This run uses the ASAP7 PDK with modified .lib files. The gates' delay, capacitance and power values were changed, so the results differ from those of the original ASAP7. The other PDK files (.lef, .gds, wire RC) are unchanged.

[config.mk]
export PLATFORM = asap7
export DESIGN_NAME = gmii_tx
export DESIGN_NICKNAME = d
export VERILOG_FILES = /design/src/rtl/gmii_pkg.sv /design/src/rtl/crc32_d8.sv /design/src/rtl/gmii_tx.sv
export SDC_FILE = /design/constraint.sdc
export NUM_CORES = 1
export LEC_CHECK = 0
export BUFFER_PORTS_ARGS = -buffer_cell BUFx2_ASAP7_75t_R
export CORE_ASPECT_RATIO = 1.75
export CORE_UTILIZATION = 55
export CORNER = TC
export DETAILED_ROUTE_END_ITERATION = 8
export GPL_ROUTABILITY_DRIVEN = 0
export GPL_TIMING_DRIVEN = 0
export PLACE_DENSITY = 0.78
export SETUP_SLACK_MARGIN = 10.0
export SKIP_CTS_REPAIR_TIMING = 1
export SLEW_MARGIN = 20
export SYNTH_ARGS = -nofsm -noshare
export SYNTH_HDL_FRONTEND = slang
export SYNTH_HIERARCHICAL = 1
export SYNTH_MINIMUM_KEEP_SIZE = 0
export SYNTH_SLANG_ARGS = --single-unit
export TC_NLDM_LIB_FILES = /design/modified/asap7sc7p5t_AO_RVT_TT_nldm_211120.lib /design/modified/asap7sc7p5t_INVBUF_RVT_TT_nldm_220122.lib /design/modified/asap7sc7p5t_OA_RVT_TT_nldm_211120.lib /design/modified/asap7sc7p5t_SIMPLE_RVT_TT_nldm_211120.lib /design/modified/asap7sc7p5t_SEQ_RVT_TT_nldm_220123.lib
[constraint.sdc]
# times in ps, capacitances in fF
create_clock -name CLK -period 390 [get_ports CLK]
set_input_delay 78 -clock CLK [delete_from_list [all_inputs] [get_ports CLK]]
set_output_delay 78 -clock CLK [all_outputs]
set_load 1 [all_outputs]
[src/rtl/gmii_pkg.sv]
// gmii_pkg: shared constants and FSM state type for the GMII framer and its rx counterpart.
// Latency: n/a (declarations only).
// Backpressure: n/a.
package gmii_pkg;

    localparam logic [7:0]  PREAMBLE_BYTE = 8'h55;
    localparam logic [7:0]  SFD_BYTE      = 8'hD5;

    localparam logic [31:0] CRC32_POLY    = 32'hEDB88320;
    localparam logic [31:0] CRC32_INIT    = 32'hFFFFFFFF;
    // Register value left after running the CRC over data followed by its own FCS.
    localparam logic [31:0] CRC32_RESIDUE = 32'hDEBB20E3;

    typedef enum logic [3:0] {
        IDLE,
        PRE,
        SFD,
        DATA,
        PAD,
        FCS,
        ERR,
        DROP,
        IFG
    } tx_state_t;

endpackage

[src/rtl/crc32_d8.sv]
// crc32_d8: reflected CRC-32 advanced by one byte, LSB of the byte first.
// Latency: combinational.
// Backpressure: none; the caller decides when to register crc_next.
// Ports: crc = current register, data = byte to absorb, crc_next = updated register.
module crc32_d8
    import gmii_pkg::*;
(
    input  logic [31:0] crc,
    input  logic [7:0]  data,
    output logic [31:0] crc_next
);

    logic [31:0] c;

    always_comb begin
        c = crc ^ {24'h000000, data};
        for (int i = 0; i < 8; i++) begin
            c = {1'b0, c[31:1]} ^ (c[0] ? CRC32_POLY : 32'h00000000);
        end
        crc_next = c;
    end

endmodule

[src/rtl/gmii_tx.sv]
// gmii_tx: GMII transmit framer adding preamble/SFD, zero pad, FCS and inter-frame gap.
// Latency: byte accepted in cycle k is on TX_D in cycle k+1; SFD is on the wire 8 cycles after start.
// Backpressure: o_ready only in SFD/DATA (until i_last) and DROP; a bubble while ready in SFD/DATA aborts.
// Ports: CLK/RST clock and async active-high reset; i_valid/i_data/i_last/o_ready input byte stream;
//        TX_D/TX_EN/TX_ERR registered GMII pins; o_busy (not IDLE), o_frame_done (last FCS byte),
//        o_underrun (error cycle), o_byte_cnt (data+pad count of the last good frame).
module gmii_tx
    import gmii_pkg::*;
#(
    parameter int MIN_LEN = 60,
    parameter int IFG_LEN = 12,
    parameter int PRE_LEN = 7
) (
    input  logic        CLK,
    input  logic        RST,
    input  logic        i_valid,
    input  logic [7:0]  i_data,
    input  logic        i_last,
    output logic        o_ready,
    output logic [7:0]  TX_D,
    output logic        TX_EN,
    output logic        TX_ERR,
    output logic        o_busy,
    output logic        o_frame_done,
    output logic        o_underrun,
    output logic [10:0] o_byte_cnt
);

    localparam logic [10:0] MIN_LEN_C = 11'(MIN_LEN);
    localparam logic [10:0] LEN_MAX   = 11'h7FF;

    tx_state_t   state, state_nxt;
    logic [7:0]  cnt, cnt_nxt;
    logic [10:0] len_cnt, len_cnt_nxt, len_inc;
    logic [31:0] crc, crc_nxt, crc_upd, fcs;
    logic [7:0]  crc_byte;

    logic [7:0]  tx_d_nxt;
    logic        tx_en_nxt;
    logic        tx_err_nxt;
    logic        done_nxt;
    logic        underrun_nxt;
    logic [10:0] byte_cnt_nxt;

    // Pad bytes are zero; everything else the CRC sees comes from the stream.
    assign crc_byte = (state == PAD) ? 8'h00 : i_data;

    crc32_d8 u_crc (
        .crc      (crc),
        .data     (crc_byte),
        .crc_next (crc_upd)
    );

    assign len_inc = (len_cnt == LEN_MAX) ? len_cnt : len_cnt + 11'd1;
    assign fcs     = ~crc;

    assign o_busy  = (state != IDLE);
    assign o_ready = (state == SFD) || (state == DATA) || (state == DROP);

    // The state in a cycle decides what goes on the wire in the following cycle,
    // so each branch computes the next registered pin values.
    always_comb begin
        state_nxt    = state;
        cnt_nxt      = cnt;
        len_cnt_nxt  = len_cnt;
        crc_nxt      = crc;
        tx_d_nxt     = 8'h00;
        tx_en_nxt    = 1'b0;
        tx_err_nxt   = 1'b0;
        done_nxt     = 1'b0;
        underrun_nxt = 1'b0;
        byte_cnt_nxt = o_byte_cnt;

        case (state)
            IDLE: begin
                cnt_nxt     = '0;
                len_cnt_nxt = '0;
                crc_nxt     = CRC32_INIT;
                if (i_valid) begin
                    state_nxt = PRE;
                    tx_en_nxt = 1'b1;
                    tx_d_nxt  = PREAMBLE_BYTE;
                end
            end

            // The IDLE edge already launched the first 0x55; the last PRE cycle launches the SFD.
            PRE: begin
                tx_en_nxt = 1'b1;
                if (cnt == 8'(PRE_LEN - 1)) begin
                    tx_d_nxt  = SFD_BYTE;
                    state_nxt = SFD;
                    cnt_nxt   = '0;
                end else begin
                    tx_d_nxt = PREAMBLE_BYTE;
                    cnt_nxt  = cnt + 8'd1;
                end
            end

            SFD, DATA: begin
                tx_en_nxt = 1'b1;
                cnt_nxt   = '0;
                if (i_valid) begin
                    tx_d_nxt    = i_data;
                    crc_nxt     = crc_upd;
                    len_cnt_nxt = len_inc;
                    if (i_last) begin
                        state_nxt = (len_inc < MIN_LEN_C) ? PAD : FCS;
                    end else begin
                        state_nxt = DATA;
                    end
                end else begin
                    tx_err_nxt   = 1'b1;
                    underrun_nxt = 1'b1;
                    state_nxt    = ERR;
                end
            end

            PAD: begin
                tx_en_nxt   = 1'b1;
                crc_nxt     = crc_upd;
                len_cnt_nxt = len_inc;
                cnt_nxt     = '0;
                if (len_inc >= MIN_LEN_C) begin
                    state_nxt = FCS;
                end
            end

            FCS: begin
                tx_en_nxt = 1'b1;
                case (cnt[1:0])
                    2'd0:    tx_d_nxt = fcs[7:0];
                    2'd1:    tx_d_nxt = fcs[15:8];
                    2'd2:    tx_d_nxt = fcs[23:16];
                    default: tx_d_nxt = fcs[31:24];
                endcase
                if (cnt[1:0] == 2'd3) begin
                    done_nxt     = 1'b1;
                    byte_cnt_nxt = len_cnt;
                    state_nxt    = IFG;
                    cnt_nxt      = '0;
                end else begin
                    cnt_nxt = cnt + 8'd1;
                end
            end

            ERR: begin
                state_nxt = DROP;
            end

            DROP: begin
                cnt_nxt = '0;
                if (i_valid && i_last) begin
                    state_nxt = IFG;
                end
            end

            // IFG_LEN+1 cycles here: the first still carries the last FCS byte,
            // leaving IFG_LEN low cycles before IDLE plus the IDLE decision cycle.
            IFG: begin
                if (cnt == 8'(IFG_LEN)) begin
                    state_nxt = IDLE;
                    cnt_nxt   = '0;
                end else begin
                    cnt_nxt = cnt + 8'd1;
                end
            end

            default: begin
                state_nxt = IDLE;
            end
        endcase
    end

    always_ff @(posedge CLK or posedge RST) begin
        if (RST) begin
            state        <= IDLE;
            cnt          <= '0;
            len_cnt      <= '0;
            crc          <= CRC32_INIT;
            TX_D         <= 8'h00;
            TX_EN        <= 1'b0;
            TX_ERR       <= 1'b0;
            o_frame_done <= 1'b0;
            o_underrun   <= 1'b0;
            o_byte_cnt   <= '0;
        end else begin
            state        <= state_nxt;
            cnt          <= cnt_nxt;
            len_cnt      <= len_cnt_nxt;
            crc          <= crc_nxt;
            TX_D         <= tx_d_nxt;
            TX_EN        <= tx_en_nxt;
            TX_ERR       <= tx_err_nxt;
            o_frame_done <= done_nxt;
            o_underrun   <= underrun_nxt;
            o_byte_cnt   <= byte_cnt_nxt;
        end
    end

endmodule
[asap7_excerpts/config.mk]
# From asap7/config.mk (excerpt)
# A value set with ?= is a default, which the design's own settings replace.
export DONT_USE_CELLS          = *x1p*_ASAP7* *xp*_ASAP7*
export DONT_USE_CELLS          += SDF* ICG*
export IO_PLACER_H             ?= M4
export IO_PLACER_V             ?= M5
export MIN_ROUTING_LAYER       ?= M2
export MIN_CLK_ROUTING_LAYER   ?= M4
export MAX_ROUTING_LAYER       ?= M7
[asap7_excerpts/tech.lef]
# From asap7/lef/asap7_tech_1x_201209.lef (excerpt)
LAYER M1
  TYPE ROUTING ;
  DIRECTION VERTICAL ;
  PITCH 0.036 ;
  WIDTH 0.018 ;
END M1
LAYER M2
  TYPE ROUTING ;
  DIRECTION HORIZONTAL ;
  WIDTH 0.018 ;
  PITCH 0.045 0.036 ;
END M2
LAYER M3
  TYPE ROUTING ;
  DIRECTION VERTICAL ;
  PITCH 0.036 ;
  WIDTH 0.018 ;
END M3
LAYER M4
  TYPE ROUTING ;
  DIRECTION HORIZONTAL ;
  PITCH 0.048 ;
  WIDTH 0.024 ;
END M4
LAYER M5
  TYPE ROUTING ;
  DIRECTION VERTICAL ;
  PITCH 0.048 ;
  WIDTH 0.024 ;
END M5
LAYER M6
  TYPE ROUTING ;
  DIRECTION HORIZONTAL ;
  PITCH 0.064 ;
  WIDTH 0.032 ;
END M6
LAYER M7
  TYPE ROUTING ;
  DIRECTION VERTICAL ;
  PITCH 0.064 ;
  WIDTH 0.032 ;
  TYPE ROUTING ;
  DIRECTION VERTICAL ;
END M7
# From asap7/lef/asap7sc7p5t_28_R_1x_220121a.lef (excerpt)
SITE asap7sc7p5t
  CLASS CORE ;
  SIZE 0.054 BY 0.270 ;
END asap7sc7p5t
[asap7_excerpts/setRC.tcl]
# From asap7/setRC.tcl (excerpt)
# kohm/um and fF/um, for estimates until the routed wires are extracted.
set_layer_rc -layer M2 -resistance 4.62311E-02 -capacitance 1.84542E-01
set_layer_rc -layer M3 -resistance 3.63251E-02 -capacitance 1.53955E-01
set_layer_rc -layer M4 -resistance 2.03083E-02 -capacitance 1.89434E-01
set_layer_rc -layer M5 -resistance 1.93005E-02 -capacitance 1.71593E-01
set_layer_rc -layer M6 -resistance 1.18619E-02 -capacitance 1.76146E-01
set_layer_rc -layer M7 -resistance 1.25311E-02 -capacitance 1.47030E-01
set_wire_rc -signal -resistance 3.23151E-02 -capacitance 1.73323E-01
set_wire_rc -clock -resistance 5.13971E-02 -capacitance 1.44549E-01
[asap7_excerpts/modified/cells.lib]
/* modified .lib: these are not the original PDK's values */
/* Excerpt of the modified library that the flow read. It holds, for a selection of cell families,
   the type with the most instances after synthesis of run 1. Some cells of the worst setup path
   after synthesis of run 1 are included. Delay tables are given for some arcs of that path, cut to
   the rows and columns near its slews and loads. Where several tables fit an arc's edges, the
   slowest sets its delay; tables that set no delay on this path are left out. The other tables are
   samples, cut to their first index points. Units and nominal conditions, the same in each file,
   are given once. Other cells, attributes and tables are omitted. */
/* /design/modified/asap7sc7p5t_AO_RVT_TT_nldm_211120.lib (modified) */
library (asap7sc7p5t_AO_RVT_TT_nldm_211120) {
  delay_model : table_lookup;
  capacitive_load_unit (1,ff);
  leakage_power_unit : "1pW";
  time_unit : "1ps";
  voltage_unit : "1V";
  nom_voltage : 0.7;
  lu_table_template (delay_template_7x7_x1) {
    variable_1 : input_net_transition;
    variable_2 : total_output_net_capacitance;
  }
  power_lut_template (power_template_7x7_x1) {
    variable_1 : input_transition_time;
    variable_2 : total_output_net_capacitance;
  }
  cell (AOI22x1_ASAP7_75t_R) {
    area : 0.1458;
    leakage_power () {
      value : 128.73;
    }
    pin (Y) {
      direction : output;
      function : "(!A1 * !B1) + (!A1 * !B2) + (!A2 * !B1) + (!A2 * !B2)";
      max_capacitance : 46.08;
      timing () {
        related_pin : "B2";
        timing_sense : negative_unate;
        timing_type : combinational;
        when : "(!A1 * A2 * B1)";
        cell_rise (delay_template_7x7_x1) {
          index_1 ("5, 10");
          index_2 ("0.72, 1.44");
          values ( \
            "11.2465, 13.936", \
            "12.4593, 15.1783" \
          );
        }
      }
      internal_power () {
        related_pin : "B2";
        when : "(!A1 * !A2 * B1)";
        rise_power (power_template_7x7_x1) {
          index_1 ("5, 10");
          index_2 ("0.72, 1.44, 2.88");
          values ( \
            "0.548593, 0.553769, 0.558413", \
            "0.538036, 0.544442, 0.551181" \
          );
        }
      }
    }
    pin (A1) {
      direction : input;
      capacitance : 0.803438;
    }
    pin (A2) {
      direction : input;
      capacitance : 0.904103;
    }
    pin (B1) {
      direction : input;
      capacitance : 0.733091;
    }
    pin (B2) {
      direction : input;
      capacitance : 0.841013;
    }
  }
}
/* /design/modified/asap7sc7p5t_INVBUF_RVT_TT_nldm_220122.lib (modified) */
library (asap7sc7p5t_INVBUF_RVT_TT_nldm_211120) {
  lu_table_template (delay_template_7x7_x1) {
    variable_1 : input_net_transition;
    variable_2 : total_output_net_capacitance;
  }
  cell (BUFx2_ASAP7_75t_R) {
    area : 0.0729;
    leakage_power () {
      value : 140.519;
    }
    pin (Y) {
      direction : output;
      function : "A";
      max_capacitance : 92.16;
      timing () {
        related_pin : "A";
        timing_sense : positive_unate;
        timing_type : combinational;
        cell_rise (delay_template_7x7_x1) {
          index_1 ("5, 10, 20");
          index_2 ("2.88, 5.76");
          values ( \
            "19.8799, 25.7453", \
            "21.5566, 27.5295", \
            "24.7495, 30.589" \
          );
        }
      }
    }
    pin (A) {
      direction : input;
      capacitance : 0.518251;
    }
  }
  cell (INVx1_ASAP7_75t_R) {
    area : 0.04374;
    leakage_power () {
      value : 33.2532;
    }
    pin (Y) {
      direction : output;
      function : "!A";
      max_capacitance : 46.08;
      timing () {
        related_pin : "A";
        timing_sense : negative_unate;
        timing_type : combinational;
        cell_fall (delay_template_7x7_x1) {
          index_1 ("10, 20, 40");
          index_2 ("0.72, 1.44, 2.88");
          values ( \
            "5.24485, 6.90853, 10.089", \
            "6.87215, 9.09452, 12.5132", \
            "9.02292, 12.1194, 16.7166" \
          );
        }
      }
    }
    pin (A) {
      direction : input;
      capacitance : 0.42775;
    }
  }
}
/* /design/modified/asap7sc7p5t_OA_RVT_TT_nldm_211120.lib (modified) */
library (asap7sc7p5t_OA_RVT_TT_nldm_211120) {
  lu_table_template (delay_template_7x7_x1) {
    variable_1 : input_net_transition;
    variable_2 : total_output_net_capacitance;
  }
  cell (OA21x2_ASAP7_75t_R) {
    area : 0.10206;
    leakage_power () {
      value : 144.036;
    }
    pin (Y) {
      direction : output;
      function : "(A1 * B) + (A2 * B)";
      max_capacitance : 92.16;
      timing () {
        related_pin : "A1";
        timing_sense : positive_unate;
        timing_type : combinational;
        cell_rise (delay_template_7x7_x1) {
          index_1 ("5, 10");
          index_2 ("1.44, 2.88, 5.76");
          values ( \
            "19.9832, 23.4771, 29.5413", \
            "21.424, 24.9156, 30.9723" \
          );
        }
      }
    }
    pin (A1) {
      direction : input;
      capacitance : 0.510309;
    }
    pin (A2) {
      direction : input;
      capacitance : 0.5381;
    }
    pin (B) {
      direction : input;
      capacitance : 0.526842;
    }
  }
}
/* /design/modified/asap7sc7p5t_SIMPLE_RVT_TT_nldm_211120.lib (modified) */
library (asap7sc7p5t_SIMPLE_RVT_TT_nldm_211120) {
  lu_table_template (delay_template_7x7_x1) {
    variable_1 : input_net_transition;
    variable_2 : total_output_net_capacitance;
  }
  power_lut_template (power_template_7x7_x1) {
    variable_1 : input_transition_time;
    variable_2 : total_output_net_capacitance;
  }
  cell (AND2x2_ASAP7_75t_R) {
    area : 0.08748;
    leakage_power () {
      value : 88.3737;
    }
    pin (Y) {
      direction : output;
      function : "(A * B)";
      max_capacitance : 92.16;
      timing () {
        related_pin : "B";
        timing_sense : positive_unate;
        timing_type : combinational;
        cell_rise (delay_template_7x7_x1) {
          index_1 ("20, 40, 80");
          index_2 ("1.44, 2.88");
          values ( \
            "19.2721, 22.1351", \
            "23.3485, 26.2815", \
            "28.7402, 31.7052" \
          );
        }
      }
    }
    pin (A) {
      direction : input;
      capacitance : 0.463993;
    }
    pin (B) {
      direction : input;
      capacitance : 0.505269;
    }
  }
  cell (NAND2x1_ASAP7_75t_R) {
    area : 0.08748;
    leakage_power () {
      value : 55.6537;
    }
    pin (Y) {
      direction : output;
      function : "(!A) + (!B)";
      max_capacitance : 46.08;
    }
    pin (A) {
      direction : input;
      capacitance : 0.92087;
    }
    pin (B) {
      direction : input;
      capacitance : 0.921008;
    }
  }
  cell (NAND2x2_ASAP7_75t_R) {
    area : 0.1458;
    pin (Y) {
      direction : output;
      function : "(!A) + (!B)";
      max_capacitance : 92.16;
      timing () {
        related_pin : "B";
        timing_sense : negative_unate;
        timing_type : combinational;
        cell_rise (delay_template_7x7_x1) {
          index_1 ("40, 80");
          index_2 ("1.44, 2.88");
          values ( \
            "19.9637, 25.1375", \
            "27.1146, 34.2966" \
          );
        }
      }
    }
    pin (A) {
      direction : input;
      capacitance : 1.78751;
    }
    pin (B) {
      direction : input;
      capacitance : 1.89675;
    }
  }
  cell (NOR2x1_ASAP7_75t_R) {
    area : 0.08748;
    leakage_power () {
      value : 52.5202;
    }
    pin (Y) {
      direction : output;
      function : "(!A * !B)";
      max_capacitance : 46.08;
      timing () {
        related_pin : "A";
        timing_sense : negative_unate;
        timing_type : combinational;
        cell_rise (delay_template_7x7_x1) {
          index_1 ("5, 10, 20");
          index_2 ("0.72, 1.44");
          values ( \
            "7.88173, 10.2644", \
            "9.15863, 11.5601", \
            "11.186, 13.8582" \
          );
        }
      }
    }
    pin (A) {
      direction : input;
      capacitance : 0.700952;
    }
    pin (B) {
      direction : input;
      capacitance : 0.712026;
    }
  }
  cell (OR3x1_ASAP7_75t_R) {
    area : 0.08748;
    leakage_power () {
      value : 74.0899;
    }
    pin (Y) {
      direction : output;
      function : "(A) + (B) + (C)";
      max_capacitance : 46.08;
      timing () {
        related_pin : "C";
        timing_sense : positive_unate;
        timing_type : combinational;
        cell_rise (delay_template_7x7_x1) {
          index_1 ("20, 40");
          index_2 ("0.72, 1.44");
          values ( \
            "16.6633, 19.3612", \
            "20.5711, 23.3047" \
          );
        }
      }
    }
    pin (A) {
      direction : input;
      capacitance : 0.479122;
    }
    pin (B) {
      direction : input;
      capacitance : 0.44798;
    }
    pin (C) {
      direction : input;
      capacitance : 0.448212;
    }
  }
  cell (TIEHIx1_ASAP7_75t_R) {
    area : 0.04374;
    leakage_power () {
      value : 0.745308;
    }
    pin (H) {
      direction : output;
      function : "1";
    }
  }
  cell (XNOR2x2_ASAP7_75t_R) {
    area : 0.16038;
    leakage_power () {
      value : 165.576;
    }
    pin (Y) {
      direction : output;
      function : "(A * B) + (!A * !B)";
      max_capacitance : 92.16;
      timing () {
        related_pin : "B";
        timing_sense : negative_unate;
        timing_type : combinational;
        when : "!A";
        cell_rise (delay_template_7x7_x1) {
          index_1 ("5, 10, 20, 40");
          index_2 ("2.88, 5.76, 11.52");
          values ( \
            "28.3531, 33.7591, 44.168", \
            "29.716, 35.1231, 45.5182", \
            "32.4247, 37.833, 48.2299", \
            "36.8741, 42.2802, 52.675" \
          );
        }
      }
      internal_power () {
        related_pin : "B";
        when : "!A";
        rise_power (power_template_7x7_x1) {
          index_1 ("5, 10");
          index_2 ("1.44, 2.88");
          values ( \
            "0.533763, 0.542307", \
            "0.529448, 0.537637" \
          );
        }
      }
    }
    pin (A) {
      direction : input;
      capacitance : 0.787851;
    }
    pin (B) {
      direction : input;
      capacitance : 0.761682;
    }
  }
}
/* /design/modified/asap7sc7p5t_SEQ_RVT_TT_nldm_220123.lib (modified) */
library (asap7sc7p5t_SEQ_RVT_TT_nldm_220123) {
  lu_table_template (delay_template_7x7) {
    variable_1 : input_net_transition;
    variable_2 : total_output_net_capacitance;
  }
  power_lut_template (passive_power_template_7x1) {
    variable_1 : input_transition_time;
  }
  cell (DFFASRHQNx1_ASAP7_75t_R) {
    area : 0.37908;
    leakage_power () {
      value : 251.043;
    }
    pin (QN) {
      direction : output;
      function : "IQN";
      max_capacitance : 46.08;
      timing () {
        related_pin : "CLK";
        timing_sense : non_unate;
        timing_type : rising_edge;
        cell_fall (delay_template_7x7) {
          index_1 ("5, 10, 20");
          index_2 ("2.88, 5.76");
          values ( \
            "73.9377, 88.7098", \
            "75.8399, 90.612", \
            "79.5368, 94.3115" \
          );
        }
      }
    }
    pin (CLK) {
      direction : input;
      capacitance : 0.41198;
      internal_power () {
        when : "(!D * !RESETN * !SETN * !QN)";
        rise_power (passive_power_template_7x1) {
          index_1 ("5, 10");
          values ( \
            "0.363139, 0.359187" \
          );
        }
      }
    }
    pin (D) {
      direction : input;
      capacitance : 0.499894;
    }
    pin (RESETN) {
      direction : input;
      capacitance : 0.658413;
    }
    pin (SETN) {
      direction : input;
      capacitance : 0.960711;
    }
    ff (IQN,IQNN) {
      clear : "!SETN";
      clocked_on : "CLK";
      next_state : "!D";
      preset : "!RESETN";
    }
  }
}
Results with the modified .lib:
# The excerpt's cells in the synthesized netlist of run 1
# synth_cell_usage
cell_type,count,area_um2
INVx1,108,4.724
DFFASRHQNx1,77,29.189
XNOR2x2,50,8.019
AOI22x1,33,4.811
NAND2x1,28,2.449
BUFx2,28,2.041
AND2x2,26,2.274
OR3x1,23,2.012
OA21x2,19,1.939
NOR2x1,19,1.662
NAND2x2,1,0.146
TIEHIx1,1,0.044
types not in the excerpt (23),137,16.461
all cells,550,75.772

# Worst setup path after synthesis of run 1, arc by arc
# Ideal clock, no wire load.
# synth_path_start
kind,register to register
launch_clk_at_ps,0.0
# synth_path_arcs
cell_type,pins,edges,in_slew_ps,fanout,load_cap_fF,arc_delay_ps,out_arrival_ps
DFFASRHQNx1,CLK -> QN,rise -> fall,0.0,7,5.26,84.2,84.2
NAND2x2,B -> Y,fall -> rise,58.6,4,1.99,25.6,109.9
OR3x1,C -> Y,rise -> rise,27.6,1,0.52,17.4,127.2
BUFx2,A -> Y,rise -> rise,7.5,9,4.46,24.0,151.2
AND2x2,B -> Y,rise -> rise,22.7,1,0.76,18.5,169.7
XNOR2x2,B -> Y,rise -> fall,7.3,4,3.04,34.9,204.6
XNOR2x2,B -> Y,fall -> rise,15.7,5,3.86,33.1,237.7
XNOR2x1,A -> Y,rise -> rise,20.4,3,2.75,26.1,263.7
XNOR2x1,A -> Y,rise -> rise,28.9,2,2.44,27.4,291.1
XNOR2x1,B -> Y,rise -> rise,27.2,1,0.43,21.0,312.1
INVx1,A -> Y,rise -> fall,12.4,1,0.84,5.9,318.1
AOI22x1,B2 -> Y,fall -> rise,6.2,1,0.50,10.7,328.8
# synth_path_end
t_arrival_ps,328.8
required_time_ps,359.3
setup_slack_ps,30.5

Results with the modified .lib:
==> run_results.csv, run 1 <==
group,metric,value,unit
synthesis,yosys.area.top_type,"DFFASRHQNx1",
hold_path,hold_path.class,"in2async",
placed_design,dpl.cell_count,777,
route,via_per_inst,6.399,
die,start_util,55.94,%
synthesis,synth_adder_area_share,0,%
die,die-area,190.5,um2
synthesis,synth_top_area_share,38.52,%
sta,fmax,2671,MHz
die,ios,37,
clock_tree,clkTransAtPathRegs,23,ps
sta,finalCritPeriodShare,95.98,%
sta,worst_slew_pin_slew,93.10,ps
sta,skew,4.753,ps
synthesis,synth_compound_area_share,18.63,%
synthesis,synthTopCellsByArea,"DFFASRHQNx1, XNOR2x2, AOI22x1, INVx1, NAND2x1",
final_layout,num_antenna_cells,0,
clock_tree,root_buffer,"BUFx4",
synthesis,synth_comb_area_leader,"compound AO/OA/AOI/OAI gates",
final_layout,drive_above_1_share,34.45,%
final_layout,stdcell_count,802,
clock_tree,cts_tree,"done",
clock_tree,clock_latency,63,ps
sta,worst_slack,15.67,ps
job,drv_cap,0,
synthesis,seq_area_frac_synth,38.52,%
sta,hold-worst-slack,25.28,ps
run_status,status,"completed",
sta,finalWorstPathRequiredPeriod,374.3,ps
grt,grt_pass1_wl,2355,um
sta,drv_slew,0,
grt,use_m4,1.699,%
synthesis,ys_ff_latch,77,
placed_design,dpl.hpwl,1163,um
setup_path,cp.arrival,416,ps
synthesis,avgSynthCellArea,0.1378,um2
placed_design,postPlaceCellArea,85.63,um2
synthesis,syn_area,75.77,um2
grt,grtUsagem3,23.68,%
placed_design,dp_slack,-4.409,ps
die,die_x,10.87,um
synthesis,ys_warn_count,33,
final_layout,area_delta_synth_final,16.74,%
clock_tree,cts_sinks,77,
route,initialDrtViolationCount,137,
final_layout,fill_cells,739,
synthesis,ys.flop_type,"DFFASRHQNx1",
synthesis,synthXorXnorAreaFrac,15.53,%
die,core,135.5,um2
route,wl_per_cell,1.830,um
route,drcViolationCount,0,
synthesis,async_flop_share,100.0,%
setup_path,crit_path_end_kind,"register",
final_layout,fin_area,88.46,um2
synthesis,synth_cells,550,
synthesis,synth_most_common_cell,"INVx1",
die,row_count,57,
placed_design,port_buffers,35,
sta,setup_viol,0,
die,die_h,17.53,um
clock_tree,numCtsBuffers,9,
grt,grtUsageTotal,9.584,%
synthesis,synth-simple-area-share,15.95,%
clock_tree,h-tree-depth,3,
route,wl,1468,um
setup_path,required,432,ps
synthesis,synthTopCellsByCount,"INVx1, DFFASRHQNx1, XNOR2x2",
route,routed-via-count,5132,
setup_path,startpoint_type,"register",
route,antenna_left,0,
setup_path,worstPathMaxFanout,9,
synthesis,synth_cell_types,35,
grt,globalRoute.totalOverflow,0,
grt,grt_max_degree,36,
sta,relSlewSlack,70.91,%
grt,first_global_vias,4887,
route,dr.pass1.iters,4,
grt,use_m2,17.74,%
clock_tree,clockBufferDepth,2,
final_layout,finalNetCount,695,
sta,hold_viol,0,
sta,rsz0062_at_grt,"no",
grt,grt_busiest_layer,"M3",
setup_path,critPathKind,"reg2reg",
-- per-layer routing --
metal / wire [um] / share of wire, % / vias up
M7: 0 / 0 / -
M6: 0 / 0 / 0
M5: 40 / 2.7 / 2
M4: 92 / 6.3 / 48
M3: 881 / 60 / 284
M2: 453 / 31 / 2870
M1: - / - / 1928
-- registers in the layout (all words and copies together), names as in the netlist --
| signal | count |
|---|---|
| crc | 32 |
| len_cnt | 11 |
| o_byte_cnt | 11 |
| TX_D | 8 |
| cnt | 8 |
| state | 4 |
| TX_EN | 1 |
| o_frame_done | 1 |
| o_underrun | 1 |
-- cell usage in the layout, fill, tap and decap left out, types with 2 or more instances in the layout --
cell type | synthesis | routed
OR3x1 | 23 | 23
BUFx16f | 0 | 2
XNOR2x1 | 14 | 14
AND3x1 | 10 | 10
XOR2x2 | 7 | 7
OR5x1 | 3 | 3
AOI22x1 | 33 | 33
NAND2x1 | 28 | 28
OA211x2 | 17 | 17
BUFx6f | 7 | 7
AND2x4 | 3 | 3
XNOR2x2 | 50 | 50
OR2x2 | 6 | 6
OAI21x1 | 7 | 7
AO22x1 | 2 | 2
BUFx2 | 28 | 62
AO21x1 | 21 | 21
OR4x1 | 5 | 5
BUFx3 | 9 | 19
AND4x1 | 4 | 4
INVx1 | 108 | 107
BUFx4 | 0 | 9
AO221x1 | 7 | 7
NOR2x1 | 19 | 19
TIEHIx1 | 1 | 77
AOI21x1 | 2 | 2
INVx4 | 0 | 3
AND2x2 | 26 | 26
AO32x1 | 7 | 7
OA21x2 | 19 | 19
DFFASRHQNx1 | 77 | 77
-- cell type report --
cell class,instances,area (um2),share of cell area [%]
Multi-Input combinational cell,320,37.97,42.92
Sequential cell,77,29.19,33.00
Inverter,108,4.739,5.357
Timing Repair Buffer,46,3.980,4.500
Buffer,44,3.864,4.368
Tie cell,77,3.368,3.807
Tap cell,114,3.324,3.758
Clock inverter,7,1.108,1.253
Clock buffer,9,0.9185,1.038
-- cells by family (layout without fill, tap and decap cells) --
| family | after synthesis | count (layout) |
|---|---|---|
| DFF | 77 | 77 |
| AOI/OAI and AO/OA | 117 | 117 |
| and+or+nand+nor | 131 | 131 |
| xor gates and xnor gates | 72 | 72 |
| other | 1 | 77 |
| buffers and inverters | 152 | 214 |
-- through the flow --
stage	utilization [%]	setup TNS (ps)
2_1_floorplan	-	0
3_3_place_gp	62.73	-1.290
3_5_place_dp	63.21	-5.547
4_1_cts	64.71	-1.438
5_1_grt	65.30	0
6_report	65.30	0
-- worst max-delay path, cell delays in order (launching register included) --
cell and delay, ps:
DFFASRHQNx1 89, NAND2x2 27, OR3x1 19, BUFx3 24, AND2x2 19, XNOR2x2 36
XNOR2x2 37, XNOR2x1 30, XNOR2x1 29, XNOR2x1 22, INVx1 6, AOI22x1 11
-- path summary, 6_finish.rpt --
kind,startpoint,end,slack [ps],cells past startpoint
max,state[1],crc[20],16,11
min,RST,len_cnt[0],25,2
max reg2reg,state[1],crc[20],16,11
min reg2reg,crc[29],crc[29],57,1
max in group asynchronous,RST,crc[17],281,3
min in group CLK,i_data[1],TX_D[1],50,3
Power of run 1 is not shown: default switching activity piles up to over one toggle a cycle in this logic, so the estimate is an artifact.
==> inputs of run 2 (changes only) <==
GPL_TIMING_DRIVEN = not set   (was 0)
Results with the modified .lib:
==> run 2 against run 1 <==
Compared with the run above:
- utilization fell by 3.1 points
- critical path type unchanged
- critical endpoint is now crc[18]
- critical path depth fell by 1
- clock skew decreased by 0.15 ps
- worst hold slack better by 10 ps
- largest cell class unchanged
- sequential share of layout area rose by 1.6 points
- routed wire length rose by 0.41%
==> run_results.csv, run 2 (same netlist as run 1, synthesis figures left out) <==
group,metric,value,unit
run_status,status,"completed",
final_layout,mostFrequentLayoutCell,"INVx1",
route,antenna_left,0,
final_layout,largest_reg_flops,32,
route,via_per_inst,6.608,
grt,globalRoute.totalOverflow,0,
grt,first_global_vias,4707,
route,routed-via-count,5002,
die,ios,37,
route,wl_m4,89,um
clock_tree,cts_sinks,77,
clock_tree,numCtsBuffers,9,
route,drcViolationCount,0,
clock_tree,cts_tree,"done",
sta,worst_slew_pin_slew,189.1,ps
grt,grt_pass1_wl,2338,um
route,m3_length,909,um
sta,hold_viol,0,
setup_path,worstPathMaxFanout,9,
setup_path,startpoint_type,"register",
sta,fmax,2744,MHz
sta,setup_viol,0,
setup_path,cp.arrival,404,ps
die,core,135.5,um2
route,initialDrtViolationCount,159,
setup_path,required,429,ps
sta,relSlewSlack,40.91,%
die,die_h,17.53,um
hold_path,hold_path.class,"in2reg",
final_layout,layout_common_cells,"INVx1, DFFASRHQNx1, TIEHIx1, XNOR2x2, BUFx2",
die,die_x,10.87,um
final_layout,drive_above_1_share,29.86,%
job,drv_cap,0,
sta,skew,4.600,ps
route,wl_per_cell,1.947,um
clock_tree,clkTransAtPathRegs,26,ps
final_layout,largest-register,"crc",
final_layout,area_delta_synth_final,11.26,%
clock_tree,clock_latency,63,ps
sta,drv_slew,0,
placed_design,port_buffers,36,
clock_tree,clockBufferDepth,2,
final_layout,num_antenna_cells,0,
sta,hold-worst-slack,35.74,ps
die,die-area,190.5,um2
final_layout,final_util,62.23,%
grt,grtUsageTotal,9.646,%
clock_tree,h-tree-depth,3,
setup_path,critPathKind,"reg2reg",
final_layout,fin_area,84.30,um2
die,row_count,57,
final_layout,top_regs,"crc x32, len_cnt x11, o_byte_cnt x11",
sta,finalCritPeriodShare,93.44,%
sta,rsz0062_at_grt,"no",
clock_tree,root_buffer,"BUFx4",
setup_path,crit_path_end_kind,"register",
placed_design,postPlaceCellArea,82.00,um2
route,wl_m2,435,um
die,start_util,55.94,%
grt,grt_max_degree,52,
final_layout,finalNetCount,650,
route,wl,1474,um
sta,finalWorstPathRequiredPeriod,364.4,ps
placed_design,dpl.hpwl,1121,um
route,dr.pass1.iters,4,
sta,setup_tns,0,ps
-- run 2: cell types whose count changed in the layout (fill, tap and decap cells not counted), sizes merged --
cell / change
INV: -1
BUF: -45
CKINVDC: +1
-- run 2: worst paths after layout --
kind | from | slack (ps) | to | depth (start not counted)
max | state[3] | 26 | crc[18] | 10
min | i_data[2] | 36 | TX_D[2] | 2
max reg2reg | state[3] | 26 | crc[18] | 10
min reg2reg | crc[22] | 57 | crc[22] | 1
max in group asynchronous | RST | 235 | state[0] | 3
min in group asynchronous | RST | 48 | len_cnt[4] | 2
-- run 2: cell type report --
type                       count  area, um2
tap                          114      3.324
timing repair buffer          45      3.412
clock buffer                   9     0.9185
sequential                    77      29.19
tie                           77      3.368
multi-input combinational    320      37.97
fill                         691      51.16
clock inverter                 7      1.385
inverter                     108      4.739
-- run 2: critical path, cell delays in order (launching register included) --
cell and delay (ps):
DFFASRHQNx1 79, NAND2x2 26, OR3x1 39, AND2x2 26, XNOR2x1 28, XNOR2x1 34
XNOR2x1 34, XNOR2x1 30, XNOR2x1 24, INVx1 7, AOI22x1 12
-- run 2: per-layer routing --
layer  global-route usage [%]  share of wire, %
M3                      24.16                62
M4                      2.176               6.0
M7                          0                 0
M6                          0                 0
M5                      2.681               2.7
M2                      17.21                30
-- run 2: metrics by stage --
stage	std cells	setup WS [ps]
5_1_grt	757	20.02
3_3_place_gp	741	40.50
4_1_cts	757	30.13
6_report	757	25.60
3_5_place_dp	741	33.15
2_1_floorplan	626	30.47
Power of run 2 is left out for the same reason.
==> inputs of run 3 (changes only) <==
BUFFER_PORTS_ARGS = not set   (was -buffer_cell BUFx2_ASAP7_75t_R)
DONT_BUFFER_PORTS = 1   (was not set)
PLACE_DENSITY = 0.76   (was 0.78)
Results with the modified .lib:
==> run 3 against run 2 <==
Compared with the run above:
- via count fell by 4.1%
- largest cell class unchanged
- routed wire length is 3.7% lower
- critical path depth is the same
- final cell count fell by 4.9%
- clock skew is 0.21 ps higher
- die area did not move
- non-clock buffer count fell by 37
- final area decreased by 3.4%
- count of clock-buffer cells in the layout unchanged
- critical endpoint is now crc[23]
- register-to-register slack is essentially flat
==> run_results.csv, run 3 (same netlist as run 1, synthesis figures left out) <==
group,metric,value,unit
final_layout,area_delta_synth_final,7.447,%
final_layout,finalNetCount,613,
sta,drv_slew,0,
clock_tree,h-tree-depth,3,
run_status,status,"completed",
clock_tree,cts_tree,"done",
final_layout,drive_above_1_share,25.58,%
die,core,135.5,um2
sta,hold_viol,0,
grt,first_global_vias,4574,
die,die_h,17.53,um
setup_path,cp_slowest_cell,"DFFASRHQNx1",
grt,grtUsageTotal,9.466,%
setup_path,r2r-end,"crc[23]",
setup_path,regToRegStartpoint,"state[3]",
final_layout,top_regs,"crc x32, len_cnt x11, o_byte_cnt x11",
setup_path,critPathKind,"reg2reg",
route,routed-via-count,4799,
setup_path,cp.arrival,403,ps
final_layout,largest-register,"crc",
die,row_count,57,
hold_path,min_to,"TX_D[5]",
final_layout,multiInputGateArea,37.97,um2
hold_path,hold_path.class,"in2reg",
placed_design,port_buffers,0,
setup_path,crit_top_cell,"XNOR2x1",
route,antenna_left,0,
setup_path,startpoint_type,"register",
die,die_x,10.87,um
route,initialDrtViolationCount,117,
setup_path,required,430,ps
route,wl,1420,um
setup_path,worstPathMaxFanout,9,
final_layout,layout_common_cells,"INVx1, DFFASRHQNx1, TIEHIx1, XNOR2x2, AOI22x1",
die,ios,37,
grt,grt_pass1_wl,2297,um
setup_path,crit_path_end_kind,"register",
route,via_per_inst,6.665,
sta,setup_tns,0,ps
sta,worst_slack,26.98,ps
setup_path,r2r_cells,10,
clock_tree,numCtsBuffers,9,
job,drv_cap,0,
placed_design,dpl.hpwl,1094,um
sta,fmax,2755,MHz
final_layout,mostFrequentLayoutCell,"INVx1",
route,drcViolationCount,0,
clock_tree,cts_sinks,77,
hold_path,min_from,"i_valid",
clock_tree,root_buffer,"BUFx4",
final_layout,largest_reg_flops,32,
clock_tree,clkTransAtPathRegs,25,ps
sta,finalWorstPathRequiredPeriod,363.0,ps
placed_design,dp_slack,28.02,ps
route,dr.pass1.iters,4,
sta,setup_viol,0,
setup_path,crit_chain,"NAND2x2 > OR3x1 > AND2x2 > XNOR2x2 > XNOR2x2 > XNOR2x1 > XNOR2x1 > XNOR2x1 > INVx1 > AOI22x1",
clock_tree,clockBufferDepth,2,
sta,skew,4.815,ps
grt,globalRoute.totalOverflow,0,
setup_path,cp_slowest_stage_delay,78,ps
grt,grt_max_degree,53,
hold_path,whs_path_depth,1,
sta,rsz0062_at_grt,"no",
setup_path,rrSetupSlack,27,ps
final_layout,num_antenna_cells,0,
final_layout,fill_cells,689,
clock_tree,clock_latency,63,ps
route,wl_per_cell,1.972,um
die,start_util,55.94,%
die,die-area,190.5,um2
sta,relSlewSlack,42.13,%
final_layout,seq_area,29.19,um2
sta,worst_slew_pin_slew,185.2,ps
sta,finalCritPeriodShare,93.08,%
## run 3: cell count changes in the layout (fill, tap and decap cells not counted)
cell	before	now
CKINVDCx6p67	1	2
INVx2	1	2
BUFx6f	0	1
BUFx3	9	7
CKINVDCx8	2	0
BUFx2	36	0
## run 3: per-stage QoR
step	instances	cell area, um2	utilization [%]	hold slack [ps]
floorplan	626	79.10	-	55.54
global placement	704	79.34	58.57	57.14
detailed placement	704	79.34	58.57	57.49
CTS	720	81.41	60.10	14.95
global route	720	81.41	60.10	11.16
finish	720	81.41	60.10	15.00
## run 3: worst max-delay path, delay by kind of cell (launching register included)
family	cells	cell delay (ps)
xor+xnor	5	150
compound gates	1	12
flops	1	78
simple gates	3	90
buf+inv	1	6
## run 3: worst max path at each step
stage | start | end | slack, ps
2_1_floorplan | state[1] | crc[23] | 30
3_3_place_gp | state[3] | crc[23] | 36
3_5_place_dp | state[1] | crc[18] | 28
4_1_cts | state[3] | crc[18] | 29
5_1_grt | state[1] | crc[18] | 14
6_report | state[3] | crc[23] | 27
## run 3: layout make-up
| cell class | count | area share [%] |
|---|---|---|
| multi-input cells | 320 | 46.63 |
| flip-flops and latches | 77 | 35.85 |
| inverters | 108 | 5.820 |
| tie cells | 77 | 4.137 |
| well taps | 114 | 4.083 |
| clock inverters | 7 | 1.415 |
| clock buffers | 9 | 1.128 |
| repair buffers | 8 | 0.9312 |
## run 3: metal layers
layer	vias to the layer above	global-route usage [%]	wire length, um
M1	1765	-	-
M3	266	23.19	846
M4	52	2.218	101
M5	0	3.351	63
M6	0	0	0
M7	-	0	0
M2	2716	16.79	408
Power of run 3 is left out for the same reason.
